`src/rtl/diff_in_scan_ctrl.sv`:
```
// 8-channel sync + periodic sample + debounce scanner with bus regs; edge-event flags when DIFI_EDGE_EVENT_EN is defined.
// Latency: sample -> diff_in_debounced 1 cycle, reads registered 1 cycle; no backpressure, every strobe is accepted.
module diff_in_scan_ctrl #(
  parameter logic [7:0] ADDR_CTRL   = 8'h60,
  parameter logic [7:0] ADDR_PERIOD = 8'h61,
  parameter logic [7:0] ADDR_STATE  = 8'h62,
  parameter logic [7:0] ADDR_EVENT  = 8'h63
) (
  input  logic        xclk,
  input  logic        reset,
  input  logic        write_qualified,
  input  logic        read_qualified,
  input  logic [7:0]  ab,
  input  logic [15:0] db_in,
  input  logic [7:0]  diff_in,
  output logic [15:0] db_out_DISC,
  output logic        data_from_DISC_avail,
  output logic [7:0]  diff_in_debounced,
  output logic        sample_strobe,
  output logic        event_irq
);

  localparam logic [1:0] ST_IDLE   = 2'd0;
  localparam logic [1:0] ST_COUNT  = 2'd1;
  localparam logic [1:0] ST_SAMPLE = 2'd2;

  logic [1:0]      state;
  logic            en;
  logic [3:0]      db_cnt;
  logic [15:0]     period;
  logic [15:0]     prescaler;
  logic [7:0]      sync1;
  logic [7:0]      sync2;
  logic [7:0][3:0] chan_cnt;
  logic [7:0][3:0] cnt_next;
  logic [7:0]      deb_next;
  logic [3:0]      thr;
  logic [4:0]      inc;
  logic [15:0]     ev_dat;
  logic [15:0]     rd_dat;
  logic            rd_hit;
  logic            wr_ctrl;
  logic            wr_period;

  assign wr_ctrl       = write_qualified && (ab == ADDR_CTRL);
  assign wr_period     = write_qualified && (ab == ADDR_PERIOD);
  assign sample_strobe = (state == ST_SAMPLE);

  always_ff @(posedge xclk) begin
    if (!reset) begin
      sync1 <= 8'h00;
      sync2 <= 8'h00;
    end else begin
      sync1 <= diff_in;
      sync2 <= sync1;
    end
  end

  // Counter counts consecutive disagreeing samples; a zero threshold behaves as one.
  always_comb begin
    deb_next = diff_in_debounced;
    cnt_next = chan_cnt;
    thr      = (db_cnt == 4'd0) ? 4'd1 : db_cnt;
    inc      = 5'd0;
    if (state == ST_SAMPLE) begin
      for (int i = 0; i < 8; i++) begin
        inc = {1'b0, chan_cnt[i]} + 5'd1;
        if (sync2[i] == diff_in_debounced[i]) begin
          cnt_next[i] = 4'd0;
        end else if (inc >= {1'b0, thr}) begin
          deb_next[i] = sync2[i];
          cnt_next[i] = 4'd0;
        end else begin
          cnt_next[i] = inc[3:0];
        end
      end
    end
  end

  always_ff @(posedge xclk) begin
    if (!reset) begin
      state             <= ST_IDLE;
      en                <= 1'b0;
      db_cnt            <= 4'd0;
      period            <= 16'd0;
      prescaler         <= 16'd0;
      chan_cnt          <= '0;
      diff_in_debounced <= 8'h00;
    end else begin
      if (wr_ctrl) begin
        en     <= db_in[0];
        db_cnt <= db_in[7:4];
      end
      if (wr_period) begin
        period <= db_in;
      end
      diff_in_debounced <= deb_next;
      chan_cnt          <= cnt_next;
      if (wr_ctrl && !db_in[0]) begin
        state <= ST_IDLE;
      end else begin
        case (state)
          ST_IDLE: begin
            if (en) begin
              state     <= ST_COUNT;
              prescaler <= period;
            end
          end
          // COUNT lasts PERIOD cycles so samples land PERIOD+1 apart.
          ST_COUNT: begin
            if (prescaler <= 16'd1) begin
              state     <= ST_SAMPLE;
              prescaler <= 16'd0;
            end else begin
              prescaler <= prescaler - 16'd1;
            end
          end
          ST_SAMPLE: begin
            if (period != 16'd0) begin
              state     <= ST_COUNT;
              prescaler <= period;
            end
          end
          default: state <= ST_IDLE;
        endcase
      end
    end
  end

`ifdef DIFI_EDGE_EVENT_EN
  logic [7:0] ev_rise;
  logic [7:0] ev_fall;
  logic [7:0] rise_nx;
  logic [7:0] fall_nx;

  // A set from a debounced transition wins over a same-cycle write-1 clear.
  always_comb begin
    rise_nx = ev_rise;
    fall_nx = ev_fall;
    if (write_qualified && (ab == ADDR_EVENT)) begin
      rise_nx = ev_rise & ~db_in[15:8];
      fall_nx = ev_fall & ~db_in[7:0];
    end
    rise_nx = rise_nx | (deb_next & ~diff_in_debounced);
    fall_nx = fall_nx | (~deb_next & diff_in_debounced);
  end

  always_ff @(posedge xclk) begin
    if (!reset) begin
      ev_rise   <= 8'h00;
      ev_fall   <= 8'h00;
      event_irq <= 1'b0;
    end else begin
      ev_rise   <= rise_nx;
      ev_fall   <= fall_nx;
      event_irq <= |{rise_nx, fall_nx};
    end
  end

  assign ev_dat = {ev_rise, ev_fall};
`else
  assign ev_dat    = 16'h0000;
  assign event_irq = 1'b0;
`endif

  always_comb begin
    rd_dat = 16'hFFFF;
    rd_hit = 1'b1;
    case (ab)
      ADDR_CTRL:   rd_dat = {8'h00, db_cnt, 3'b000, en};
      ADDR_PERIOD: rd_dat = period;
      ADDR_STATE:  rd_dat = {8'h00, diff_in_debounced};
      ADDR_EVENT:  rd_dat = ev_dat;
      default:     rd_hit = 1'b0;
    endcase
  end

  always_ff @(posedge xclk) begin
    if (!reset) begin
      db_out_DISC          <= 16'h0000;
      data_from_DISC_avail <= 1'b0;
    end else if (read_qualified) begin
      db_out_DISC          <= rd_dat;
      data_from_DISC_avail <= rd_hit;
    end
  end

endmodule

```
`config.mk`:
```
export PLATFORM = ihp-sg13g2
export DESIGN_NAME = diff_in_scan_ctrl
export DESIGN_NICKNAME = d
export VERILOG_FILES = /design/src/rtl/diff_in_scan_ctrl.sv
export SDC_FILE = /design/constraint.sdc
export NUM_CORES = 1
export LEC_CHECK = 0
export BUFFER_PORTS_ARGS = -buffer_cell sg13g2_buf_4
export CAP_MARGIN = 30
export CORE_AREA = 17 17 264 218
export DETAILED_ROUTE_END_ITERATION = 8
export DIE_AREA = 0 0 281 235
export PLACE_DENSITY = 0.41
export SKIP_LAST_GASP = 1
export SLEW_MARGIN = 20
export SYNTH_ARGS = -nofsm -noshare
export SYNTH_HDL_FRONTEND = slang
export SYNTH_SLANG_ARGS = --single-unit
```
`constraint.sdc`:
```
create_clock -name xclk -period 1.2 [get_ports xclk]
set_clock_uncertainty 0.1 [all_clocks]
set_input_delay 0.06 -clock xclk [delete_from_list [all_inputs] [get_ports xclk]]
set_output_delay 0.06 -clock xclk [all_outputs]
set_load 0.02 [all_outputs]
```
==> summary.md, run 1 <==
| Metric | Value |
|---|---|
| Outcome | complete, but fails checks |
| Failing checks | max-fanout violations, negative setup slack |
| Starting Density | about 25% |
| WS Path Type | flop to flop |
| Period utilization | 108.3% |
| Antenna Cells | 0 |
| ANT nets after route | 0 |
| Placer congestion estimate | about 0.5 |
| Min-Delay Endpoint | db_out_DISC[0] |
| Seq/Total Area, Yosys | between 40 and 50% |
| Vias | roughly 6300 |
| # setup viols final | 52 |
| Area Growth Syn to Fin | 43.08% |
| Worst EP arrival | between 1 and 1.5 ns |
| Crit path time final | between 1 and 1.5 ns |
| CTS max path bufs | 2 |
| Core footprint | 48500 um^2 |
| Clock insertion delay at the later pin of the skew report | ~0.31 ns |
| Drt total wl | 29.13 mm |
| Vias per cell | roughly 5.2 |
| Min-delay worst type | input port to flop |
| Ports | 63 |
| Pwr Density | approximately 500 nW/um^2 |
| # clock sinks | 112 |
| Final max-slew violation count | 0 |
| WP data required | about 1.3 ns |
| R2r setup slk | -0.1 ns |
| RR Startpoint | db_cnt[3] |
| Pre-CTS setup slack | -0.2402 ns |
| Flops & latches, synth | about 110 |
| Non-Filler Instances | 1216 |
| Post-Route Setup TNS | -2.622 ns |
| Synthesized area per cell | 15.10 um^2 |
| P_leak | 2039 nW |
| Distinct cell type count after synthesis | 39 |
| Syn. warnings | 1 |
| Endpoint class of the critical path | flop |
| Final nets | between 1000 and 1500 |
| Grt ovf | 0 |
| Die W | 281 um |
| Hold Path Stages | 5 |
| Startpoint Class | flop |
| Root Buffer | buf_8 |
| Routed WL per cell | about 24 um |
| Die area | 66040 um^2 |
| TritonCTS clock tree | built |
| Layout cell share with drive strength beyond 1 | 17.85% |
| CTS buffer count | 17 |
| Reg2Reg Capture Point | chan_cnt[8] |
| DR DRC count | 0 |
| CTS clk-pin slew, worst paths | 0.03 ns |
| Power, Total | between 0.008 and 0.009 W |
| TritonRoute pass-1 iters | 4 |
| Tapcell count | 0 |
| Tightest Pin Transition | 0.2875 ns |
| Fmax | between 700 and 800 MHz |
| Maxcap violations | 0 |
| Placed insts | 1133 |
| Synth top area share | 45.36% |
| Initial antenna violation count | 0 |
| Yosys top cell by area | dfrbpq_1 |
| H-tree depth | 4 |
| Vias in the first global route | 6908 |
| Final Hold Vio Count | 0 |
| RSZ-0062 raised after global routing | yes |
| Row cnt | between 50 and 60 |
| Detailed placement HPWL | 22.69 mm |
| Worst Reg-to-Reg Cells | 9 |
| Max-fanout violation count | 1 |
| Dominant synthesized flop cell | dfrbpq_1 |
| Synth area leaders | dfrbpq_1 45%, a21oi_1 6.7%, o21ai_1 5.6% |
| GRT Overall Usage | 5.911% |
| PnR worst setup slack | -0.09908 ns |
| Die Y | 235 um |
| Pin count of the biggest net entering global routing | 17 |
| Rel. slew slack | 88.53% |
| Worst VDD drop | ~5.9 mV |
| CP Max Fanout | 6 |
| First-pass GRT wire length | 45.08 mm |
| Cell area after synthesis | 12100 um^2 |
| Mapped Cells | 801 |
| Buffers on Ports | slightly above 60 |
| Hold Startpoint | ab[1] |
| Initial DRC count | 187 |
[flip-flops by register name, summed over array words and instances, names as in the netlist]
signal / flops
chan_cnt: 32
db_out_DISC: 16
period: 16
prescaler: 16
diff_in_debounced: 8
sync1: 8
sync2: 8
db_cnt: 4
state: 2
data_from_DISC_avail: 1
en: 1
[worst max path at each step]
stage	to	from	depth (start not counted)
after detailed placement	prescaler[12]	state[0]	7
final	chan_cnt[8]	db_cnt[3]	9
after CTS	chan_cnt[12]	db_cnt[1]	7
after global placement	period[10]	ab[2]	11
after global routing	chan_cnt[6]	db_cnt[2]	10
after floorplan	prescaler[14]	prescaler[8]	7
[layer usage]
layer   wire length [um]  GRT usage [%]
Metal5                 0              0
Metal3             15380          11.40
Metal4                92              0
Metal2             13660          12.27
[cell usage in the layout, fill, tap and decap left out, types with 3 or more instances in the layout]
master	n
nor4_2	5
dfrbpq_2	10
nand3b_1	16
or2_1	10
and2_1	54
tiehi	112
mux2_1	23
dfrbpq_1	102
buf_8	27
buf_4	70
nor2b_2	8
buf_16	22
dlygate4sd3_1	26
xnor2_1	7
nor3_2	6
buf_2	34
nor2_1	50
or3_1	16
nand2_1	71
nor3_1	4
a22oi_1	13
nor2b_1	13
a21o_1	20
a21oi_1	69
o21ai_1	75
or4_1	3
nand3_1	43
nand4_1	8
a221oi_1	10
inv_1	16
buf_1	193
nand2b_1	39
a21oi_2	21
nand2_2	6
[timing repair]
| item | 4_1_cts | 5_1_grt |
|---|---|---|
| setup buffers | 11 | 16 |
| endpoints found under the hold margin | 34 | 0 |
| endpoints found under the setup margin | 59 | 59 |
| hold buffers | 26 | 0 |
| pin swaps | 44 | 61 |
| resized for setup | 47 | 40 |
[synth_stat cells (4+ instances only)]
cell / number
inv_1: 17
dfrbpq_1: 112
nor3_1: 7
nand2b_1: 40
or3_1: 16
nor2b_1: 21
and2_1: 54
a221oi_1: 10
nand3_1: 43
nand2_1: 74
xnor2_1: 7
nand4_1: 8
buf_4: 7
a21o_1: 21
nand3b_1: 16
nor4_1: 4
nor2_1: 51
mux2_1: 23
a22oi_1: 13
buf_2: 23
buf_1: 35
a21oi_1: 89
or2_1: 10
o21ai_1: 75
[stage by stage]
step | utilization [%] | area, um^2 | hold WS (ns)
3_3_place_gp | 31.32 | 15190 | 0.1172
4_1_cts | 34.78 | 16870 | 0.03841
6_report | 35.69 | 17310 | 0.06322
2_1_floorplan | - | 12910 | 0.05128
5_1_grt | 35.69 | 17310 | 0.04246
3_5_place_dp | 31.32 | 15190 | 0.1159
[report_power, final]
| group | internal, W | switching (W) |
|---|---|---|
| clock | 0.00214 | 0.00119 |
| sequential | 0.00511 | 0.0000244 |
| combinational | 0.000196 | 0.000202 |
| total | 0.00745 | 0.00142 |
[worst max-delay path, cell delays in order (launching register included)]
cell	delay [ns]
dfrbpq_2	0.21
buf_8	0.09
buf_16	0.07
nor2b_2	0.13
a21oi_2	0.04
o21ai_1	0.15
o21ai_1	0.08
buf_2	0.10
or3_1	0.14
a21oi_2	0.05
[cell type report]
cell class / count / area, um^2
flip-flops and latches: 112 / 5505
inverters: 19 / 123.4
multi-input cells: 600 / 6075
fillers: 3226 / 31190
clock buffers: 32 / 858.2
repair buffers: 340 / 3926
tie cells: 113 / 820.1
[kinds of logic after synthesis]
logic type      share of synthesized area, %
mux                                    3.450
simple gates                           26.83
xor+xnor                               1.080
flops                                  45.36
other cells                           0.1200
compound gates                         16.99
buf+inv                                6.165
Note: power is estimated with default switching activity, not from simulation.
==> run 2, diff against run 1 <==
--- a/config.mk
+++ b/config.mk
@@ -7,10 +7,10 @@
 export LEC_CHECK = 0
 export BUFFER_PORTS_ARGS = -buffer_cell sg13g2_buf_4
 export CAP_MARGIN = 30
-export CORE_AREA = 17 17 264 218
+export CORE_AREA = 17 17 186 155
 export DETAILED_ROUTE_END_ITERATION = 8
-export DIE_AREA = 0 0 281 235
-export PLACE_DENSITY = 0.41
+export DIE_AREA = 0 0 203 172
+export PLACE_DENSITY = 0.77
 export SKIP_LAST_GASP = 1
 export SLEW_MARGIN = 20
 export SYNTH_ARGS = -nofsm -noshare
==> summary.md, run 2 (same netlist as run 1, synthesis figures left out) <==
| Metric | Value |
|---|---|
| Min-Delay Endpoint | db_out_DISC[0] |
| Final nets | 1191 (-3.9%) |
| Clock insertion delay at the later pin of the skew report | 0.31 ns (about the same) |
| Drt total wl | 27.16 mm (-6.8%) |
| # clock sinks | 112 (unchanged) |
| Worst setup path startpoint | db_cnt[2] |
| Area Growth Syn to Fin | 37.30% |
| Slowest cell on crit path | dfrbpq_2 |
| PnR worst setup slack | -0.1447 ns (-0.04566 ns) |
| Min-delay worst type | input port to flop |
| Vias | 6569 (+3.9%) |
| Metal2 Use GR | 25.98% (+14 points) |
| GRT Metal4 Usage | 0.06634% (+0.066 points) |
| Initial DRC count | 360 (+93%) |
| Routed WL per cell | 23.28 um (-2.8%) |
| CTS clk-pin slew, worst paths | 0.03 ns (about the same) |
| Failing checks | max-fanout violations, negative setup slack |
| Hold Path Stages | 5 (unchanged) |
| Crit path time final | 1.345 ns (+0.04566 ns) |
| Layout cell share with drive strength beyond 1 | 17.05% (-0.79 points) |
| GRT Overall Usage | 10.65% (+4.7 points) |
| Crit-path max cell delay | 0.23 ns (+0.02 ns) |
| Final max-slew violation count | 0 (unchanged) |
| DR DRC count | 0 (unchanged) |
| Max FFs per register | 32 (unchanged) |
| Rel. slew slack | 89.21% (+0.68 points) |
| Fillers | 1062 (-67%) |
| Power, Total | 0.008797 W (-0.82%) |
| Final Hold Vio Count | 0 (unchanged) |
| CTS max path bufs | 2 (unchanged) |
| Commonest non-fill, non-tap cell in the layout | buf_1 |
| Vias per cell | 5.629 (+8.3%) |
| TritonRoute pass-1 iters | 4 (unchanged) |
| Max-fanout violation count | 1 (unchanged) |
| P_leak | 512.2 nW (-75%) |
| Commonest cells after routing, fill and taps aside | 161 x buf_1, 112 x tiehi, 102 x dfrbpq_1 |
| Worst Reg-to-Reg Cells | 9 (unchanged) |
| Startpoint Class | flop |
| Reg2Reg Capture Point | diff_in_debounced[0] |
| First-pass GRT wire length | 42.97 mm (-4.7%) |
| Pwr Density | 529.7 nW/um^2 (+3.3%) |
| Buffers on Ports | 61 (unchanged) |
| Root Buffer | buf_8 |
| Endpoint class of the critical path | flop |
| Maxcap violations | 0 (unchanged) |
| Period utilization | 112.1% (+3.8 points) |
| TritonCTS clock tree | built |
| Core footprint | 22930 um^2 (-53%) |
| RR Startpoint | db_cnt[2] |
| Grt ovf | 0 (unchanged) |
| Die W | 203 um (-28%) |
| Pin count of the biggest net entering global routing | 17 (unchanged) |
| Vias in the first global route | 6704 (-3.0%) |
| Placed insts | 1089 (-3.9%) |
| GRT Max-Usage Layer | Metal2 |
| Metal3 Use GR | 17.65% (+6.3 points) |
| Detailed placement HPWL | 20.15 mm (-11%) |
| Die Y | 172 um (-27%) |
| H-tree depth | 4 (unchanged) |
| WS Path Type | flop to flop |
| ANT nets after route | 0 (unchanged) |
| WP data required | 1.29 ns (about the same) |
| Tapcell count | 0 (unchanged) |
| Antenna Cells | 0 (unchanged) |
| Worst path cell trace | buf_8, buf_16, nand2b_1, nand3b_1, a22oi_1, buf_1, nor2_1, o21ai_1, mux2_1 |
| Tightest Pin Transition | 0.2705 ns (-0.01701 ns) |
| RSZ-0062 raised after global routing | yes |
| Die area | 34920 um^2 (-47%) |
| Hold Startpoint | ab[1] |
| Worst VDD drop | 14.15 mV (+140%) |
| CP Max Fanout | 6 (unchanged) |
| Placer congestion estimate | 0.5255 (+3.9%) |
| Ports | 63 (unchanged) |
| Largest Register | chan_cnt |
| CTS buffer count | 17 (unchanged) |
| Initial antenna violation count | 0 (unchanged) |
| Non-Filler Instances | 1167 (-4.0%) |
| Fmax | 743.6 MHz (-3.4%) |
| Row cnt | 36 (-31%) |
| Starting Density | 52.76% (+28 points) |
| # setup viols final | 54 (+3.8%) |
| R2r setup slk | -0.14 ns (-0.05 ns) |
| Outcome | complete, but fails checks |
| Worst EP arrival | 1.44 ns (+0.06 ns) |
## run 2: cell count changes in the layout (fill, tap and decap cells not counted), moves of 4 or more
cell    delta
buf_1     -32
buf_16     -5
buf_8      -8
nor2_1     -4
nor2_2     +4
## run 2: worst max path at each step
stage / to / slack, ns / cells after the start
after global routing: diff_in_debounced[0] / -0.20 / 9
after global placement: prescaler[5] / -0.11 / 8
final: diff_in_debounced[0] / -0.14 / 9
after CTS: chan_cnt[4] / -0.09 / 6
after floorplan: prescaler[14] / -0.03 / 7
after detailed placement: chan_cnt[28] / -0.13 / 7
## run 2: through the flow
stage	area [um^2]	utilization (%)	hold WS, ns	setup WS [ns]	setup TNS [ns]
floorplan	12910	-	0.05128	-0.03110	-0.06094
global placement	14760	64.36	0.1159	-0.1104	-5.054
detailed placement	14760	64.36	0.1173	-0.1332	-6.501
CTS	16480	71.87	0.02771	-0.08909	-2.305
global route	16610	72.44	0.03717	-0.2037	-7.134
finish	16610	72.44	0.05246	-0.1447	-3.344
## run 2: cell type report
cell class	instances	area [um^2]	share of cell area, %
Timing Repair Buffer	292	3246	19.54
Inverter	19	112.5	0.6773
Clock buffer	31	851.0	5.123
Sequential cell	112	5505	33.14
Multi-Input combinational cell	600	6075	36.57
Tie cell	113	820.1	4.938
## run 2: what timing repair did
item	in CTS	in global routing
setup endpoints to repair	58	65
pin swaps	83	35
resized for setup	58	12
hold endpoints to repair	41	0
hold buffers	27	0
setup buffers	13	9
## run 2: per-layer routing
layer	wire length, um	vias up
Metal1	-	3451
Metal4	923	2
Metal5	2	-
Metal3	12630	173
Metal2	13610	2943
## run 2: where the power goes
group / internal [W] / switching [W] / total, W
logic: 0.000196 / 0.000211 / 0.000407
clock network: 0.00213 / 0.00113 / 0.00326
registers: 0.00511 / 0.0000224 / 0.00513
total: 0.00744 / 0.00136 / 0.00880
## run 2: critical path, delay by kind of cell, from the launching register on
| kind | cells | cell delay (ns) |
|---|---|---|
| compound gates | 2 | 0.25 |
| buf+inv | 3 | 0.27 |
| flops | 1 | 0.23 |
| mux | 1 | 0.18 |
| simple gates | 3 | 0.21 |
==> run 3, diff against run 2 <==
--- a/config.mk
+++ b/config.mk
@@ -11,8 +11,9 @@
 export DETAILED_ROUTE_END_ITERATION = 8
 export DIE_AREA = 0 0 203 172
 export PLACE_DENSITY = 0.77
+export RECOVER_POWER = 25
 export SKIP_LAST_GASP = 1
-export SLEW_MARGIN = 20
+export SLEW_MARGIN = 5
 export SYNTH_ARGS = -nofsm -noshare
 export SYNTH_HDL_FRONTEND = slang
 export SYNTH_SLANG_ARGS = --single-unit
==> summary.md, run 3 (same netlist as run 1, synthesis figures left out) <==
| Metric | Value |
|---|---|
| Antenna Cells | 0 (unchanged) |
| Largest Register | chan_cnt |
| Endpoint class of the critical path | flop |
| Routed WL per cell | 23.32 um (+0.19%) |
| Vias | 6551 (-0.27%) |
| Layout cell share with drive strength beyond 1 | 15.42% (-1.6 points) |
| Routed Metal4 length | 764 um (-17%) |
| Area Growth Syn to Fin | 36.21% |
| PnR worst setup slack | -0.1447 ns (+0.00006200 ns) |
| H-tree depth | 4 (unchanged) |
| Design Area, Final | 16480 um^2 (-0.80%) |
| Grt ovf | 0 (unchanged) |
| Startpoint Class | flop |
| Wire length on Metal2 | 13.81 mm (+1.5%) |
| Placed insts | 1089 (unchanged) |
| Placer congestion estimate | 0.5255 (unchanged) |
| Min-delay worst type | input port to flop |
| Final nets | 1191 (unchanged) |
| Pin count of the biggest net entering global routing | 17 (unchanged) |
| Fin util | 71.87% (-0.58 points) |
| Drt total wl | 27.22 mm (+0.19%) |
| Outcome | complete, but fails checks |
| Root Buffer | buf_8 |
| Core footprint | 22930 um^2 (unchanged) |
| Crit path time final | 1.345 ns (-0.00006200 ns) |
| # setup viols final | 54 (unchanged) |
| TritonRoute pass-1 iters | 6 (+2) |
| Buffers on Ports | 61 (unchanged) |
| DR DRC count | 0 (unchanged) |
| Vias per cell | 5.614 (-0.27%) |
| CTS buffer count | 17 (unchanged) |
| Rel. slew slack | 89.18% (about the same) |
| CTS max path bufs | 2 (unchanged) |
| Commonest non-fill, non-tap cell in the layout | buf_1 |
| Pwr Density | 532.5 nW/um^2 (+0.54%) |
| Die W | 203 um (unchanged) |
| RSZ-0062 raised after global routing | yes |
| Maxcap violations | 0 (unchanged) |
| TritonCTS clock tree | built |
| Die area | 34920 um^2 (unchanged) |
| R2r setup slk | -0.14 ns (about the same) |
| Max-fanout violation count | 1 (unchanged) |
| Max FFs per register | 32 (unchanged) |
| Failing checks | max-fanout violations, negative setup slack |
| Detailed placement HPWL | 20.15 mm (unchanged) |
| WP data required | 1.29 ns (about the same) |
| Fmax | 743.7 MHz (about the same) |
| Tightest Pin Transition | 0.2712 ns (+0.0007310 ns) |
| GRT Overall Usage | 10.65% (unchanged) |
| Tapcell count | 0 (unchanged) |
| Worst EP arrival | 1.44 ns (about the same) |
| Ports | 63 (unchanged) |
| Worst VDD drop | 14.16 mV (about the same) |
| Period utilization | 112.1% (about the same) |
| ANT nets after route | 0 (unchanged) |
| # clock sinks | 112 (unchanged) |
| Routed wl Metal3 | 12.64 mm (about the same) |
| Row cnt | 36 (unchanged) |
| Initial antenna violation count | 0 (unchanged) |
| Starting Density | 52.76% (unchanged) |
| P_leak | 515.7 nW (+0.68%) |
| Commonest cells after routing, fill and taps aside | 180 x buf_1, 112 x tiehi, 102 x dfrbpq_1 |
| DP Area | 14760 um^2 (unchanged) |
| Initial DRC count | 343 (-4.7%) |
| Final Hold Vio Count | 0 (unchanged) |
| Vias in the first global route | 6704 (unchanged) |
| Final max-slew violation count | 0 (unchanged) |
| Die Y | 172 um (unchanged) |
| First-pass GRT wire length | 42.97 mm (unchanged) |
| WS Path Type | flop to flop |
| CP Max Fanout | 6 (unchanged) |
| CTS clk-pin slew, worst paths | 0.03 ns (about the same) |
| Clock insertion delay at the later pin of the skew report | 0.31 ns (about the same) |
| Fillers | 1077 (+1.4%) |
| Non-Filler Instances | 1167 (unchanged) |
==> run 3: worst max-delay path, stage by stage, from the launching register on <==
cell	delay (ns)
dfrbpq_2	0.23
buf_8	0.10
buf_16	0.07
nand2b_1	0.07
nand3b_1	0.10
a22oi_1	0.13
buf_1	0.10
nor2_1	0.04
o21ai_1	0.12
mux2_1	0.18
==> run 3: layout make-up <==
class                           count  area [um^2]  area share [%]
Clock buffer                       31        851.0           5.165
Inverter                           19        112.5          0.6827
Multi-Input combinational cell    600         6075           36.87
Sequential cell                   112         5505           33.41
Tie cell                          113        820.1           4.977
Timing Repair Buffer              292         3114           18.90
==> run 3: path summary, 6_finish.rpt <==
| check | startpoint | endpoint | cells after the start |
|---|---|---|---|
| min | ab[1] | db_out_DISC[0] | 5 |
| max | db_cnt[2] | diff_in_debounced[0] | 9 |
| min reg2reg | sync1[6] | sync2[6] | 1 |
| max reg2reg | db_cnt[2] | diff_in_debounced[0] | 9 |
==> run 3: per-layer routing <==
layer | share of wire [%] | track usage [%]
Metal2 | 51 | 25.98
Metal3 | 46 | 17.65
Metal4 | 2.8 | 0.06634
Metal5 | 0.0073 | 0
==> run 3: power breakdown <==
part	internal, W	switching [W]	total [W]
sequential	0.00511	0.0000209	0.00513
combinational	0.000172	0.000211	0.000383
clock	0.00213	0.00113	0.00326
==> run 3: repair_timing <==
item / 4_1_cts / 5_1_grt
setup endpoints to repair: 58 / 65
resized for setup: 58 / 12
pin swaps: 83 / 35
endpoints found under the hold margin: 41 / 0
setup buffers: 13 / 9
hold buffers: 27 / 0
==> run 3: through the flow <==
step	setup WS [ns]	TNS (ns)	hold WS, ns	power (W)
CTS	-0.08909	-2.305	0.02771	0.008823
detailed placement	-0.1332	-6.501	0.1173	0.005513
finish	-0.1447	-3.386	0.05274	0.008774
global route	-0.2037	-7.194	0.03717	0.009003
global placement	-0.1104	-5.054	0.1159	0.005506
floorplan	-0.03110	-0.06094	0.05128	0.005332
